`src/rtl/control_sequencer.sv`:
```
// Control sequencer: fetches one instruction over a handshaked memory read and then
// steps the datapath strobes for the decoded op class. Outputs are Moore outputs
// decoded from the state register and the IR contents.
module control_sequencer (
    input  logic        clock,
    input  logic        clear,
    input  logic        run,
    input  logic        mem_rdy,
    input  logic [31:0] ir,
    output logic        PCout,
    output logic        MARin,
    output logic        IncPC,
    output logic        memRead,
    output logic        MDRin,
    output logic        MDRout,
    output logic        IRin,
    output logic        Yin,
    output logic        Zin,
    output logic        Zlowout,
    output logic        Zhighout,
    output logic        HIin,
    output logic        LOin,
    output logic [15:0] Rin,
    output logic [15:0] Rout,
    output logic [4:0]  alu_op,
    output logic        done,
    output logic        illegal
);

    typedef enum logic [3:0] {
        S_IDLE, S_T0, S_T1, S_T2, S_T3, S_T4, S_T5, S_T6, S_FIN
    } state_t;

    typedef enum logic [1:0] {
        CLS_TWO, CLS_MD, CLS_UN, CLS_ILL
    } op_class_t;

    // Maps an op code to the execution sequence it needs.
    function automatic op_class_t classify(input logic [4:0] op);
        case (op)
            5'b00011, 5'b00100, 5'b00101, 5'b00111,
            5'b01000, 5'b01001, 5'b01010, 5'b01011: classify = CLS_TWO;
            5'b01111, 5'b10000:                     classify = CLS_MD;
            5'b10001, 5'b10010:                     classify = CLS_UN;
            default:                                classify = CLS_ILL;
        endcase
    endfunction

    state_t    state_q, state_d;
    op_class_t cls;
    logic [4:0] op;
    logic [15:0] ra_oh, rb_oh, rc_oh;
    logic unused_ir_bits;

    assign op             = ir[31:27];
    assign ra_oh          = 16'd1 << ir[26:23];
    assign rb_oh          = 16'd1 << ir[22:19];
    assign rc_oh          = 16'd1 << ir[18:15];
    assign cls            = classify(op);
    assign unused_ir_bits = ^ir[14:0];

    // State register; clear returns to IDLE regardless of run or mem_rdy.
    always_ff @(posedge clock) begin
        if (clear) state_q <= S_IDLE;
        else       state_q <= state_d;
    end

    // Next-state and strobe decode; everything defaults low so each state only names its strobes.
    always_comb begin
        state_d  = state_q;
        PCout    = 1'b0;
        MARin    = 1'b0;
        IncPC    = 1'b0;
        memRead  = 1'b0;
        MDRin    = 1'b0;
        MDRout   = 1'b0;
        IRin     = 1'b0;
        Yin      = 1'b0;
        Zin      = 1'b0;
        Zlowout  = 1'b0;
        Zhighout = 1'b0;
        HIin     = 1'b0;
        LOin     = 1'b0;
        Rin      = 16'd0;
        Rout     = 16'd0;
        alu_op   = 5'd0;
        done     = 1'b0;
        illegal  = 1'b0;
        case (state_q)
            S_IDLE: begin
                if (run) state_d = S_T0;
            end
            S_T0: begin
                PCout   = 1'b1;
                MARin   = 1'b1;
                IncPC   = 1'b1;
                state_d = S_T1;
            end
            S_T1: begin
                memRead = 1'b1;
                MDRin   = 1'b1;
                if (mem_rdy) state_d = S_T2;
            end
            S_T2: begin
                MDRout  = 1'b1;
                IRin    = 1'b1;
                state_d = S_T3;
            end
            S_T3: begin
                alu_op = op;
                case (cls)
                    CLS_TWO: begin Rout = rb_oh; Yin = 1'b1; state_d = S_T4; end
                    CLS_MD:  begin Rout = ra_oh; Yin = 1'b1; state_d = S_T4; end
                    CLS_UN:  begin Rout = rb_oh; Zin = 1'b1; state_d = S_T4; end
                    default: begin illegal = 1'b1;            state_d = S_IDLE; end
                endcase
            end
            S_T4: begin
                alu_op = op;
                case (cls)
                    CLS_TWO: begin Rout = rc_oh; Zin = 1'b1; state_d = S_T5; end
                    CLS_MD:  begin Rout = rb_oh; Zin = 1'b1; state_d = S_T5; end
                    CLS_UN:  begin Zlowout = 1'b1; Rin = ra_oh; state_d = S_FIN; end
                    default: state_d = S_IDLE;
                endcase
            end
            S_T5: begin
                alu_op  = op;
                Zlowout = 1'b1;
                if (cls == CLS_MD) begin
                    LOin    = 1'b1;
                    state_d = S_T6;
                end else begin
                    Rin     = ra_oh;
                    state_d = S_FIN;
                end
            end
            S_T6: begin
                alu_op   = op;
                Zhighout = 1'b1;
                HIin     = 1'b1;
                state_d  = S_FIN;
            end
            S_FIN: begin
                done    = 1'b1;
                state_d = S_IDLE;
            end
            default: state_d = S_IDLE;
        endcase
    end

endmodule

```
`config.mk`:
```
export PLATFORM = ihp-sg13g2
export DESIGN_NAME = control_sequencer
export DESIGN_NICKNAME = d
export VERILOG_FILES = /design/src/rtl/control_sequencer.sv
export SDC_FILE = /design/constraint.sdc
export NUM_CORES = 1
export LEC_CHECK = 0
export BUFFER_PORTS_ARGS = -buffer_cell sg13g2_buf_4
export CORE_MARGIN = 24
export CORE_UTILIZATION = 30
export DETAILED_ROUTE_END_ITERATION = 8
export PLACE_DENSITY = 0.6
export SYNTH_ARGS = -nofsm -noshare
export SYNTH_HDL_FRONTEND = slang
export SYNTH_SLANG_ARGS = --single-unit
```
`constraint.sdc`:
```
create_clock -name clock -period 0.98 [get_ports clock]
set_input_delay 0.147 -clock clock [delete_from_list [all_inputs] [get_ports clock]]
set_output_delay 0.147 -clock clock [all_outputs]
set_load 0.03 [all_outputs]
```
After elaboration in Yosys (flattened, before gate mapping)
Memories as Yosys holds them, arrays and structs flattened.
Index checks and enable logic that the tools add are counted.
- reductions and logical operators: 7
- multiplexer cells: 27
- equality and inequality tests: 12
- shift-type cells: 3
- operator list (kind ; number):
    case mux 16 bit (2 select lines) ; 4
    left shift 1 x 4 -> 16 bit (first input constant) ; 3
    2-to-1 mux 16 bit ; 2
    case mux 4 bit (8 select lines) ; 1
    equality test 4 x 3 -> 1 bit (second input constant) ; 4
    2-to-1 mux 1 bit ; 12
    2-to-1 mux 4 bit ; 3
    equality test 4 x 2 -> 1 bit (second input constant) ; 2
    case mux 4 bit (2 select lines) ; 1
    2-to-1 mux 5 bit ; 1
    equality test 4 x 1 -> 1 bit (second input constant) ; 1
    equality test 4 bit (second input constant) ; 1
    zero test 4 bit ; 1
    != test 2 bit (second input constant) ; 2
    case mux 1 bit (2 select lines) ; 2
    OR reduction 2 bit ; 2
    OR reduction 4 bit ; 1
    2-to-1 mux 3 bit ; 1
    OR reduction 3 bit ; 1
    equality test 2 x 1 -> 1 bit (second input constant) ; 1
    equality test 2 bit (second input constant) ; 1
    zero test 2 bit ; 1
    AND reduction 2 bit ; 1
- bits in registers: 4
- word-level logic and storage cells: 51
- output and inout bits: 52
- input bits: 36
- memories: 1
- bits in read-only memories: 64
- memories (name ; depth ; bits a word ; rd ports ; clocked after Yosys merged registers in ; write ports ; RTL line ; RTL):
    (no name shown) ; 32 ; 2 ; 1 ; 0 ; 0 ; 40 ; case (op)

Depth between registers and ports, before layout
Gate-level depths: netlist of run 1.
An unclocked memory read counts as a cell.
- word-level depth: 5
- depth in mapped cells: 8
- depth with buffers taken out: 5

Worst setup path before layout of run 1
No wires, ideal clock.
- path kind: input -> output
- start: in ir[27]
- end: out Rin[0]
- stages: 7
- data required time: 0.833 ns
- arrival: 1.346 ns
- setup slack: -0.513 ns
- path buffers: 2
- cells stage by stage: buf_4 > xnor2_1 > or4_1 > a21oi_2 > nand3_1 > buf_4 > nor4_1
- longest elaborated chain between the ends: 4
- elaborated cells between the ends (all ways): 6
- classes of those cells: eq/ne: 2; mux: 3; memory: 1
- RTL lines (what ; RTL line ; RTL):
    start, declared ; 9 ; input logic [31:0] ir,
    memory read (32 x 2 bit) * ; -- ;
    equality test 2 x 1 -> 1 bit / equality test 2 bit (equally long branches) ; 130, 120 ;
    2-to-1 mux 16 bit, on equally long branches ; 130, 120 ;
    case mux 16 bit (2 select lines) * ; 89 ; case (state_q)
    end, declared ; 23 ; output logic [15:0] Rin,
Every way passes the cells marked *; elsewhere a longest branch is shown, timed or not.

Final worst setup path of run 1
- start: reg state_q[1]
- end: out Rin[13]
- longest elaborated chain between the ends: 2
- elaborated cells between the ends (all ways): 3
- classes of those cells: eq/ne: 2; mux: 1
- RTL lines (what ; RTL line ; RTL):
    start, declared ; 49 ; state_t state_q, state_d;
    start signal, assigned ; 65 ; else state_q <= state_d;
    equality test 4 x 3 -> 1 bit ; 89 ;
    case mux 16 bit (2 select lines) * ; 89 ;
Marks and branches as above.

==> results.cfg, run 1 <==
[final_layout]
regMostFlops = state_q
reg.largest.list = state_q x4
area_delta_synth_final_pct = 111
final_cells = 478
largest_reg_flops = 4
fin_area_um2 = 5750
finalNetCount = 515
insertedDiodeCount = 0
layout-drive-gt1-share_pct = 37.0
final_core_util_pct = 66.7

[floorplan]
die_y_um = 143
core_area_um2 = 8620
tapCellCount = 0
start_util_pct = 31.7
die_w_um = 143
boundaryPins = 88
row_count = 24
dieArea_um2 = 20600

[timing]
tns_ps = -15250
timing.final.ws_setup_ps = -454
setup_violations = 54
maxSlewViolCount = 0
fin_crit_ps = 1430
drv_fanout = 0
hold_viol_final = 0
final.setup_skew_ps = 1.07
max_freq_ghz = 0.697
slew_headroom_pct = 90.7
tightest_slew_ps = 234
rsz0062_at_grt = yes
finalCritPeriodShare_pct = 146

[placed_design]
placed_area_um2 = 4620
port_buffers = 72
place_hpwl_um = 8540
dp.cells = 434
pre_cts_slack_ps = -375
gp_congestion = 0.518

[cts]
insertion_delay_ps = 150
cts_buffer_depth = 2
cts_root_buffer = buf_4
numCtsBuffers = 3
cts_num_sinks = 4
htree_levels = 1
path_clk_slew_ps = 30
cts_tree = done

[yosys]
synth_area_per_cell_um2 = 10.3
yosysWarningCount = 1
synth_top_area_share_pct = 10.4
yosysTopAreaCell = nor2_1
synth_cell_types = 34
synth-seq-cells = 4
synth-seq-area-share_pct = 7.18
synth_top_flop_cell = dfrbpq_1
syn_inst = 265
synthTopCellsByArea = nor2_1 (10%), o21ai_1 (8.3%), dfrbpq_1 (7.2%), nand2b_1 (6.6%), or3_1 (6.0%)
syn_area_um2 = 2730

[global_route]
grt_usage_pct = 6.98
grt_max_degree = 9
grt_pass1_vias = 2589
grt_pass1_wl_um = 16500
antenna_found_initial = 0
grt_overflow = 0

[power_and_ir_drop]
leakage_nw = 234
p_seq_share_pct = 23.2
intPower_uw = 712
combPwrFrac_pct = 61.1
switchingPower_uw = 367
cellPowerDensity_nw_per_um2 = 188
p_clk_share_pct = 15.7
p_sw_share_pct = 34.0
ir_worst_vdd_uv = 4660

[critical_path]
cp.arrival_ps = 1290
cp-start-kind = flip-flop
crit_type = reg2out
cp_max_fo = 7
endpoint_kind = output pin
crit_required_ps = 830

[route]
first_pass_iters = 4
ant_nets = 0
wl_um = 11000
first_iter_violations = 210
drc = 0
via_per_inst = 5.50
num_vias = 2631
wl_per_cell_um = 23.0

[flow_run]
maxCapViolations = 0

[min_path]
hp-class = in2reg

[status]
status = finished, violations left
violations = setup timing
## stage by stage
stage	hold WS (ps)	total power [mW]
final	133	1.08
after global routing	127	1.15
after CTS	129	1.03
after detailed placement	291	0.741
after global placement	283	0.735
after floorplan	203	0.522
## per-layer routing
metal | GRT usage, % | wire, um | vias to the layer above
Metal1 | - | - | 1365
Metal2 | 18.8 | 6240 | 1206
Metal3 | 10.1 | 4480 | 60
Metal4 | 0.0917 | 285 | 0
Metal5 | 0 | 0 | -
## timing repair
| item | CTS | global route |
|---|---|---|
| hold buffers | 0 | 0 |
| pin swaps | 52 | 35 |
| resized for setup | 87 | 29 |
| hold endpoints to repair | 0 | 0 |
| setup endpoints to repair | 56 | 56 |
| setup buffers | 38 | 18 |
## cells by family (layout without fill, tap and decap cells)
| group | Yosys count | count (layout) | share of synthesized area [%] |
|---|---|---|---|
| flops | 4 | 4 | 7.18 |
| simple gates | 172 | 172 | 60.2 |
| other cells | 1 | 4 | 0.266 |
| buf+inv | 30 | 240 | 10.6 |
| xor+xnor | 1 | 1 | 0.532 |
| compound gates | 56 | 56 | 20.6 |
| mux | 1 | 1 | 0.664 |
## cells in the final DEF, fill, tap and decap left out, types with 13 or more instances in the layout
master    count
nor2_2       20
buf_8        53
buf_2        23
buf_4        44
buf_1       111
nand2b_1     19
nor2_1       21
nand2_1      15
a21oi_1      17
or3_1        13
o21ai_1      25
nand3_1      15
## cells in the mapped netlist, types with 4 or more instances
master / instances
nand2_1: 17
buf_2: 6
or4_1: 10
a21o_1: 8
nor2_1: 39
nand2b_1: 20
dfrbpq_1: 4
or3_1: 13
nand4_1: 5
buf_1: 12
and2_1: 5
or2_1: 8
nand3_1: 15
nor2b_1: 8
o21ai_1: 25
nor3_1: 9
a21oi_1: 17
nor4_1: 12
inv_1: 6
## power groups by stage
stage | Sequential (mW) | Clock [mW] | Combinational, mW
floorplan | 0.250 | 0 | 0.272
global placement | 0.248 | 0 | 0.486
detailed placement | 0.249 | 0 | 0.492
CTS | 0.249 | 0.173 | 0.611
global route | 0.251 | 0.184 | 0.712
finish | 0.250 | 0.169 | 0.660
## area by class of cell
type                       count  area, um^2
fill                         498        2870
sequential                     4         203
inverter                       6        45.4
multi-input combinational    230        2440
clock buffer                   4        50.8
timing repair buffer         230        2990
tie                            4        29.0
## critical path, stage by stage, from the launching register on
cell and delay (ps):
dfrbpq_2 190, nand2b_2 110, or4_1 210, a21oi_2 120, nand3_1 130, buf_8 120, buf_8 80, nor2_2 70
buf_8 90
## worst paths after layout
path	startpoint	endpoint	slack, ps	depth (start not counted)
max	state_q[1]$_SDFFE_PP0P_	Rin[13]	-450	8
min	clear	state_q[1]$_SDFFE_PP0P_	130	2
max reg2reg	state_q[3]$_SDFFE_PP0P_	state_q[3]$_SDFFE_PP0P_	-140	12
min reg2reg	state_q[2]$_SDFFE_PP0P_	state_q[1]$_SDFFE_PP0P_	550	4
Note: power is estimated with default switching activity, not from simulation.
==> run 2, diff against run 1 <==
--- a/config.mk
+++ b/config.mk
@@ -7,9 +7,9 @@
 export LEC_CHECK = 0
 export BUFFER_PORTS_ARGS = -buffer_cell sg13g2_buf_4
 export CORE_MARGIN = 24
-export CORE_UTILIZATION = 30
+export CORE_UTILIZATION = 40
 export DETAILED_ROUTE_END_ITERATION = 8
-export PLACE_DENSITY = 0.6
+export PLACE_DENSITY = 0.75
 export SYNTH_ARGS = -nofsm -noshare
 export SYNTH_HDL_FRONTEND = slang
 export SYNTH_SLANG_ARGS = --single-unit
==> run 2 against run 1 <==
Compared with the run above:
- the run still ends with setup timing unresolved
- design area fell by 0.16%
- utilization rose by 21 points
- die area fell by 17%
- sequential power barely moved
- non-clock buffer count fell by 6
- wire length rose by 24%
- critical path depth fell by 1
- count of clock-buffer cells in the layout did not move
- worst setup slack got worse by 34 ps
- global-route usage rose by 1.9 points
==> results.cfg, run 2 (synthesized netlist as in run 1, its figures left out) <==
[status]
status = finished, violations left
violations = setup timing

[critical_path]
crit_required_ps = 830
path_common_cell = buf_4
endpoint_kind = output pin
r2r_slack_ps = -320
cp_max_fo = 3
crit_path_top_delay_cell = or4_1
cp-start-kind = flip-flop
path_cells = nand2b_1 > or4_1 > a21oi_2 > nand3_1 > buf_4 > nor4_2 > buf_4
crit_type = reg2out
cpPeakStageDelay_ps = 220
cp.arrival_ps = 1320

[final_layout]
multi_input_area_um2 = 2440
seqCellArea_um2 = 203
layout-drive-gt1-share_pct = 39.4
fill_cells = 207
regMostFlops = state_q
largest_reg_flops = 4
layout_commonest_cell = buf_1
reg.largest.list = state_q x4
insertedDiodeCount = 0
area_delta_synth_final_pct = 110
final_cell_mix = buf_1 (99), buf_8 (56), buf_4 (41)
finalNetCount = 509

[route]
metal4_length_um = 1990
via_per_inst = 6.46
num_vias = 3049
wl_metal2_um = 6690
first_iter_violations = 369
route.metal3.wl_um = 4910
drc = 0
wl_um = 13600
ant_nets = 0
wl_per_cell_um = 28.8
first_pass_iters = 5

[cts]
cts_tree = done
insertion_delay_ps = 150
htree_levels = 1
cts_buffer_depth = 2
cts_root_buffer = buf_4
ctsHoldBuffers = 0
path_clk_slew_ps = 30
numCtsBuffers = 3
cts_num_sinks = 4

[global_route]
grt_usage_pct = 8.89
grt_pass1_wl_um = 17700
antenna_found_initial = 0
grt_overflow = 0
grt_pass1_vias = 2609
grt_max_degree = 9

[timing]
tightest_slew_ps = 224
finalCritPeriodShare_pct = 150
hold_viol_final = 0
rsz0062_at_grt = yes
whs_ps = 126
maxSlewViolCount = 0
max_freq_ghz = 0.681
slew_headroom_pct = 91.1
setup_violations = 56
fin_crit_ps = 1470
final.setup_skew_ps = 2.15
drv_fanout = 0
timing.final.ws_setup_ps = -489
tns_ps = -18710

[floorplan]
dieArea_um2 = 17100
die_y_um = 131
boundaryPins = 88
start_util_pct = 41.7
die_w_um = 131
core_area_um2 = 6550
row_count = 21
tapCellCount = 0

[power_and_ir_drop]
leakage_nw = 131
power.total_mw = 1.10
p_sw_share_pct = 36.2
intPower_uw = 702
ir_worst_vdd_uv = 2900
p_seq_share_pct = 22.7
combPwrFrac_pct = 61.9
switchingPower_uw = 398
cellPowerDensity_nw_per_um2 = 191
p_clk_share_pct = 15.3

[placed_design]
place_hpwl_um = 8060
port_buffers = 72
pre_cts_slack_ps = -406
gp_congestion = 0.528

[flow_run]
maxCapViolations = 0

[min_path]
hp-class = in2reg
==> run 2: worst paths after layout <==
kind	start	endpoint	cells past startpoint
setup reg to reg	state_q[3]$_SDFFE_PP0P_	state_q[2]$_SDFFE_PP0P_	11
setup / recovery	state_q[1]$_SDFFE_PP0P_	Rin[4]	7
hold reg to reg	state_q[1]$_SDFFE_PP0P_	state_q[1]$_SDFFE_PP0P_	4
hold / removal	clear	state_q[1]$_SDFFE_PP0P_	2
==> run 2: per-layer routing <==
| layer | vias to the layer above | share of wire, % | GRT usage (%) |
|---|---|---|---|
| Metal5 | - | 0.088 | 0 |
| Metal3 | 288 | 36 | 11.3 |
| Metal1 | 1351 | - | - |
| Metal4 | 4 | 15 | 1.52 |
| Metal2 | 1406 | 49 | 24.5 |
==> run 2: layout make-up <==
class                      count  share of cell area (%)
timing repair buffer         224                    51.9
multi-input combinational    230                    42.5
sequential                     4                    3.54
clock buffer                   4                   0.884
inverter                       6                   0.695
tie                            4                   0.505
==> run 2: stage by stage <==
stage,util [%],cell area [um^2],std cells
after global routing,87.7,5740,472
after CTS,80.2,5250,454
after floorplan,-,2910,268
final,87.7,5740,472
after detailed placement,68.8,4510,425
after global placement,68.8,4510,425
==> run 2: worst max-delay path: cells and delay by family (launching register included) <==
kind	cells	cell delay, ps
flip-flops	1	190
buffers and inverters	2	270
AND/OR/NAND/NOR	4	580
AO/OA/AOI/OAI	1	120
==> run 2: power by group through the flow <==
stage,Sequential [mW],Combinational [mW],Clock (mW)
finish,0.250,0.681,0.169
detailed placement,0.247,0.476,0
floorplan,0.250,0.272,0
global route,0.251,0.719,0.183
CTS,0.248,0.554,0.170
global placement,0.247,0.466,0
==> run 2: repair_timing <==
action,in CTS,in global routing
resized for setup,79,45
hold endpoints to repair,0,0
setup buffers,28,23
pin swaps,40,42
setup endpoints to repair,56,56
==> run 3, diff against run 2 <==
--- a/config.mk
+++ b/config.mk
@@ -5,6 +5,7 @@
 export SDC_FILE = /design/constraint.sdc
 export NUM_CORES = 1
 export LEC_CHECK = 0
+export ABC_AREA = 1
 export BUFFER_PORTS_ARGS = -buffer_cell sg13g2_buf_4
 export CORE_MARGIN = 24
 export CORE_UTILIZATION = 40
==> run 3 against run 2 <==
Compared with the run above:
- largest power group unchanged
- sequential power about the same
- critical endpoint is now Rin[3]
- the run still ends with setup timing unresolved
- count of clock-buffer cells in the layout decreased by 1
- highest routed layer is now Metal4
- critical path depth is 6 higher
==> results.cfg, run 3 <==
[status]
status = finished, violations left
violations = setup timing

[floorplan]
core_area_um2 = 6550
boundaryPins = 88
start_util_pct = 42.1
tapCellCount = 0
row_count = 21
die_w_um = 131
die_y_um = 131
dieArea_um2 = 17200

[route]
first_iter_violations = 182
drc = 0
wl_per_cell_um = 23.3
num_vias = 2798
via_per_inst = 5.64
wl_um = 11600
first_pass_iters = 4
ant_nets = 0

[timing]
finalCritPeriodShare_pct = 137
slew_headroom_pct = 90.0
hold_viol_final = 0
tightest_slew_ps = 252
timing.final.ws_setup_ps = -363
fin_crit_ps = 1340
maxSlewViolCount = 0
max_freq_ghz = 0.745
rsz0062_at_grt = yes
setup_violations = 51
final.setup_skew_ps = 0.779
drv_fanout = 0

[critical_path]
r2r_slack_ps = -170
reg2reg_to = state_q[2]$_SDFFE_PP0P_
cp-start-kind = primary input
r2r_start = state_q[0]$_SDFFE_PP0P_
cp.arrival_ps = 1200
reg2regPathDepth = 9
crit_path_end = Rin[3]
cp_max_fo = 6
crit_type = in2out
crit_path_start = ir[27]
endpoint_kind = output pin
crit_required_ps = 830

[global_route]
busiest_layer = Metal2
grt_pass1_vias = 2567
use_metal4_pct = 0
grt_pass1_wl_um = 16400
gr-usage-metal3_pct = 11.6
grt_util_metal2_pct = 21.5
antenna_found_initial = 0
grt_max_degree = 9
grt_usage_pct = 7.97
grt_overflow = 0

[final_layout]
fill_cells = 225
multi_input_area_um2 = 2520
regMostFlops = state_q
reg.largest.list = state_q x4
layout-drive-gt1-share_pct = 42.5
fin_area_um2 = 5800
insertedDiodeCount = 0
largest_reg_flops = 4
finalNetCount = 534
seqCellArea_um2 = 200
final_cell_mix = nand2_1 (90), buf_1 (75), buf_8 (66)
layout_commonest_cell = nand2_1
area_delta_synth_final_pct = 111

[yosys]
yosysWarningCount = 1
synth_area_per_cell_um2 = 8.45
synth_cell_types = 20
synthTopCellsByCount = nand2_1 (131), nand3_1 (40), nor2_1 (31)
synth-seq-area-share_pct = 7.11
synth.most_common_cell = nand2_1
synth_comb_area_leader = simple AND/OR/NAND/NOR gates
synth_top_area_share_pct = 34.5
yosysTopAreaCell = nand2_1
synthSimpleGateAreaFrac_pct = 77.4
syn_area_um2 = 2760
synth-compound-area-share_pct = 2.70
syn_inst = 326
synth-seq-cells = 4
synth_top_flop_cell = dfrbpq_1
synth_mux_area_share_pct = 0
synthTopCellsByArea = nand2_1 (34%), nand3_1 (13%), nor4_1 (9.5%), nor2_1 (8.2%), nor2b_1 (7.9%)
synth-xor-area-share_pct = 0

[power_and_ir_drop]
leakage_nw = 129
cellPowerDensity_nw_per_um2 = 208
ir_worst_vdd_uv = 2860

[cts]
numCtsBuffers = 3
cts_tree = done
cts_root_buffer = buf_4
cts_num_sinks = 4
cts_buffer_depth = 2
htree_levels = 1
path_clk_slew_ps = 30
insertion_delay_ps = 150

[placed_design]
port_buffers = 72
placed_area_um2 = 4570
place_hpwl_um = 7950
pre_cts_slack_ps = -355
gp_congestion = 0.567

[min_path]
hp-class = in2reg

[flow_run]
maxCapViolations = 0
==> run 3: cell type report <==
type                    count  share of cell area (%)
clock buffers               3                   0.750
inverters                  30                    3.25
multi-input cells         269                    43.4
flip-flops and latches      4                    3.44
tie cells                   4                   0.500
repair buffers            186                    48.7
==> run 3: kinds of logic after synthesis <==
logic type      after synthesis
compound gates                7
buf+inv                      52
flops                         4
other cells                   1
simple gates                262
==> run 3: how the worst min path moves through the flow <==
stage	start	end	slack, ps	depth (start not counted)
floorplan	clear	state_q[3]$_SDFFE_PP0P_	200	1
global placement	clear	state_q[1]$_SDFFE_PP0P_	290	2
detailed placement	clear	state_q[3]$_SDFFE_PP0P_	300	2
CTS	clear	state_q[3]$_SDFFE_PP0P_	130	2
global route	clear	state_q[1]$_SDFFE_PP0P_	130	2
finish	clear	state_q[3]$_SDFFE_PP0P_	130	2
==> run 3: repair_timing <==
action,CTS,global route
pin swaps,15,25
endpoints found under the setup margin,50,56
hold buffers,0,0
setup buffers,23,13
gates resized for setup,81,74
==> run 3: stage by stage <==
step | cells | setup TNS [ps] | hold WS [ps] | power (mW) | util (%)
4_1_cts | 489 | -11070 | 131 | 1.05 | 80.9
5_1_grt | 496 | -15630 | 134 | 1.27 | 88.6
6_report | 496 | -12370 | 133 | 1.20 | 88.6
2_1_floorplan | 329 | -3920 | 200 | 0.554 | -
3_3_place_gp | 469 | -10790 | 287 | 0.799 | 69.7
3_5_place_dp | 469 | -11810 | 296 | 0.812 | 69.7
==> run 3: critical path: stages <==
cell and delay, ps:
buf_16 50, nand2_2 70, buf_1 100, buf_1 70
nand2_1 30, nand2_1 60, nor2_1 80, nor2b_1 60
o21ai_1 180, buf_8 150, buf_1 80, nor2b_2 40
buf_8 80
==> run 3: power breakdown <==
| part | internal, mW | total [mW] | switching [mW] |
|---|---|---|---|
| Sequential | 0.244 | 0.252 | 0.00796 |
| Combinational | 0.396 | 0.796 | 0.399 |
| Clock | 0.111 | 0.156 | 0.0454 |
==> run 3: layer usage <==
layer | vias to the layer above | wire, um
Metal2 | 1295 | 6210
Metal1 | 1380 | -
Metal3 | 123 | 4680
Metal5 | - | 0
Metal4 | 0 | 690
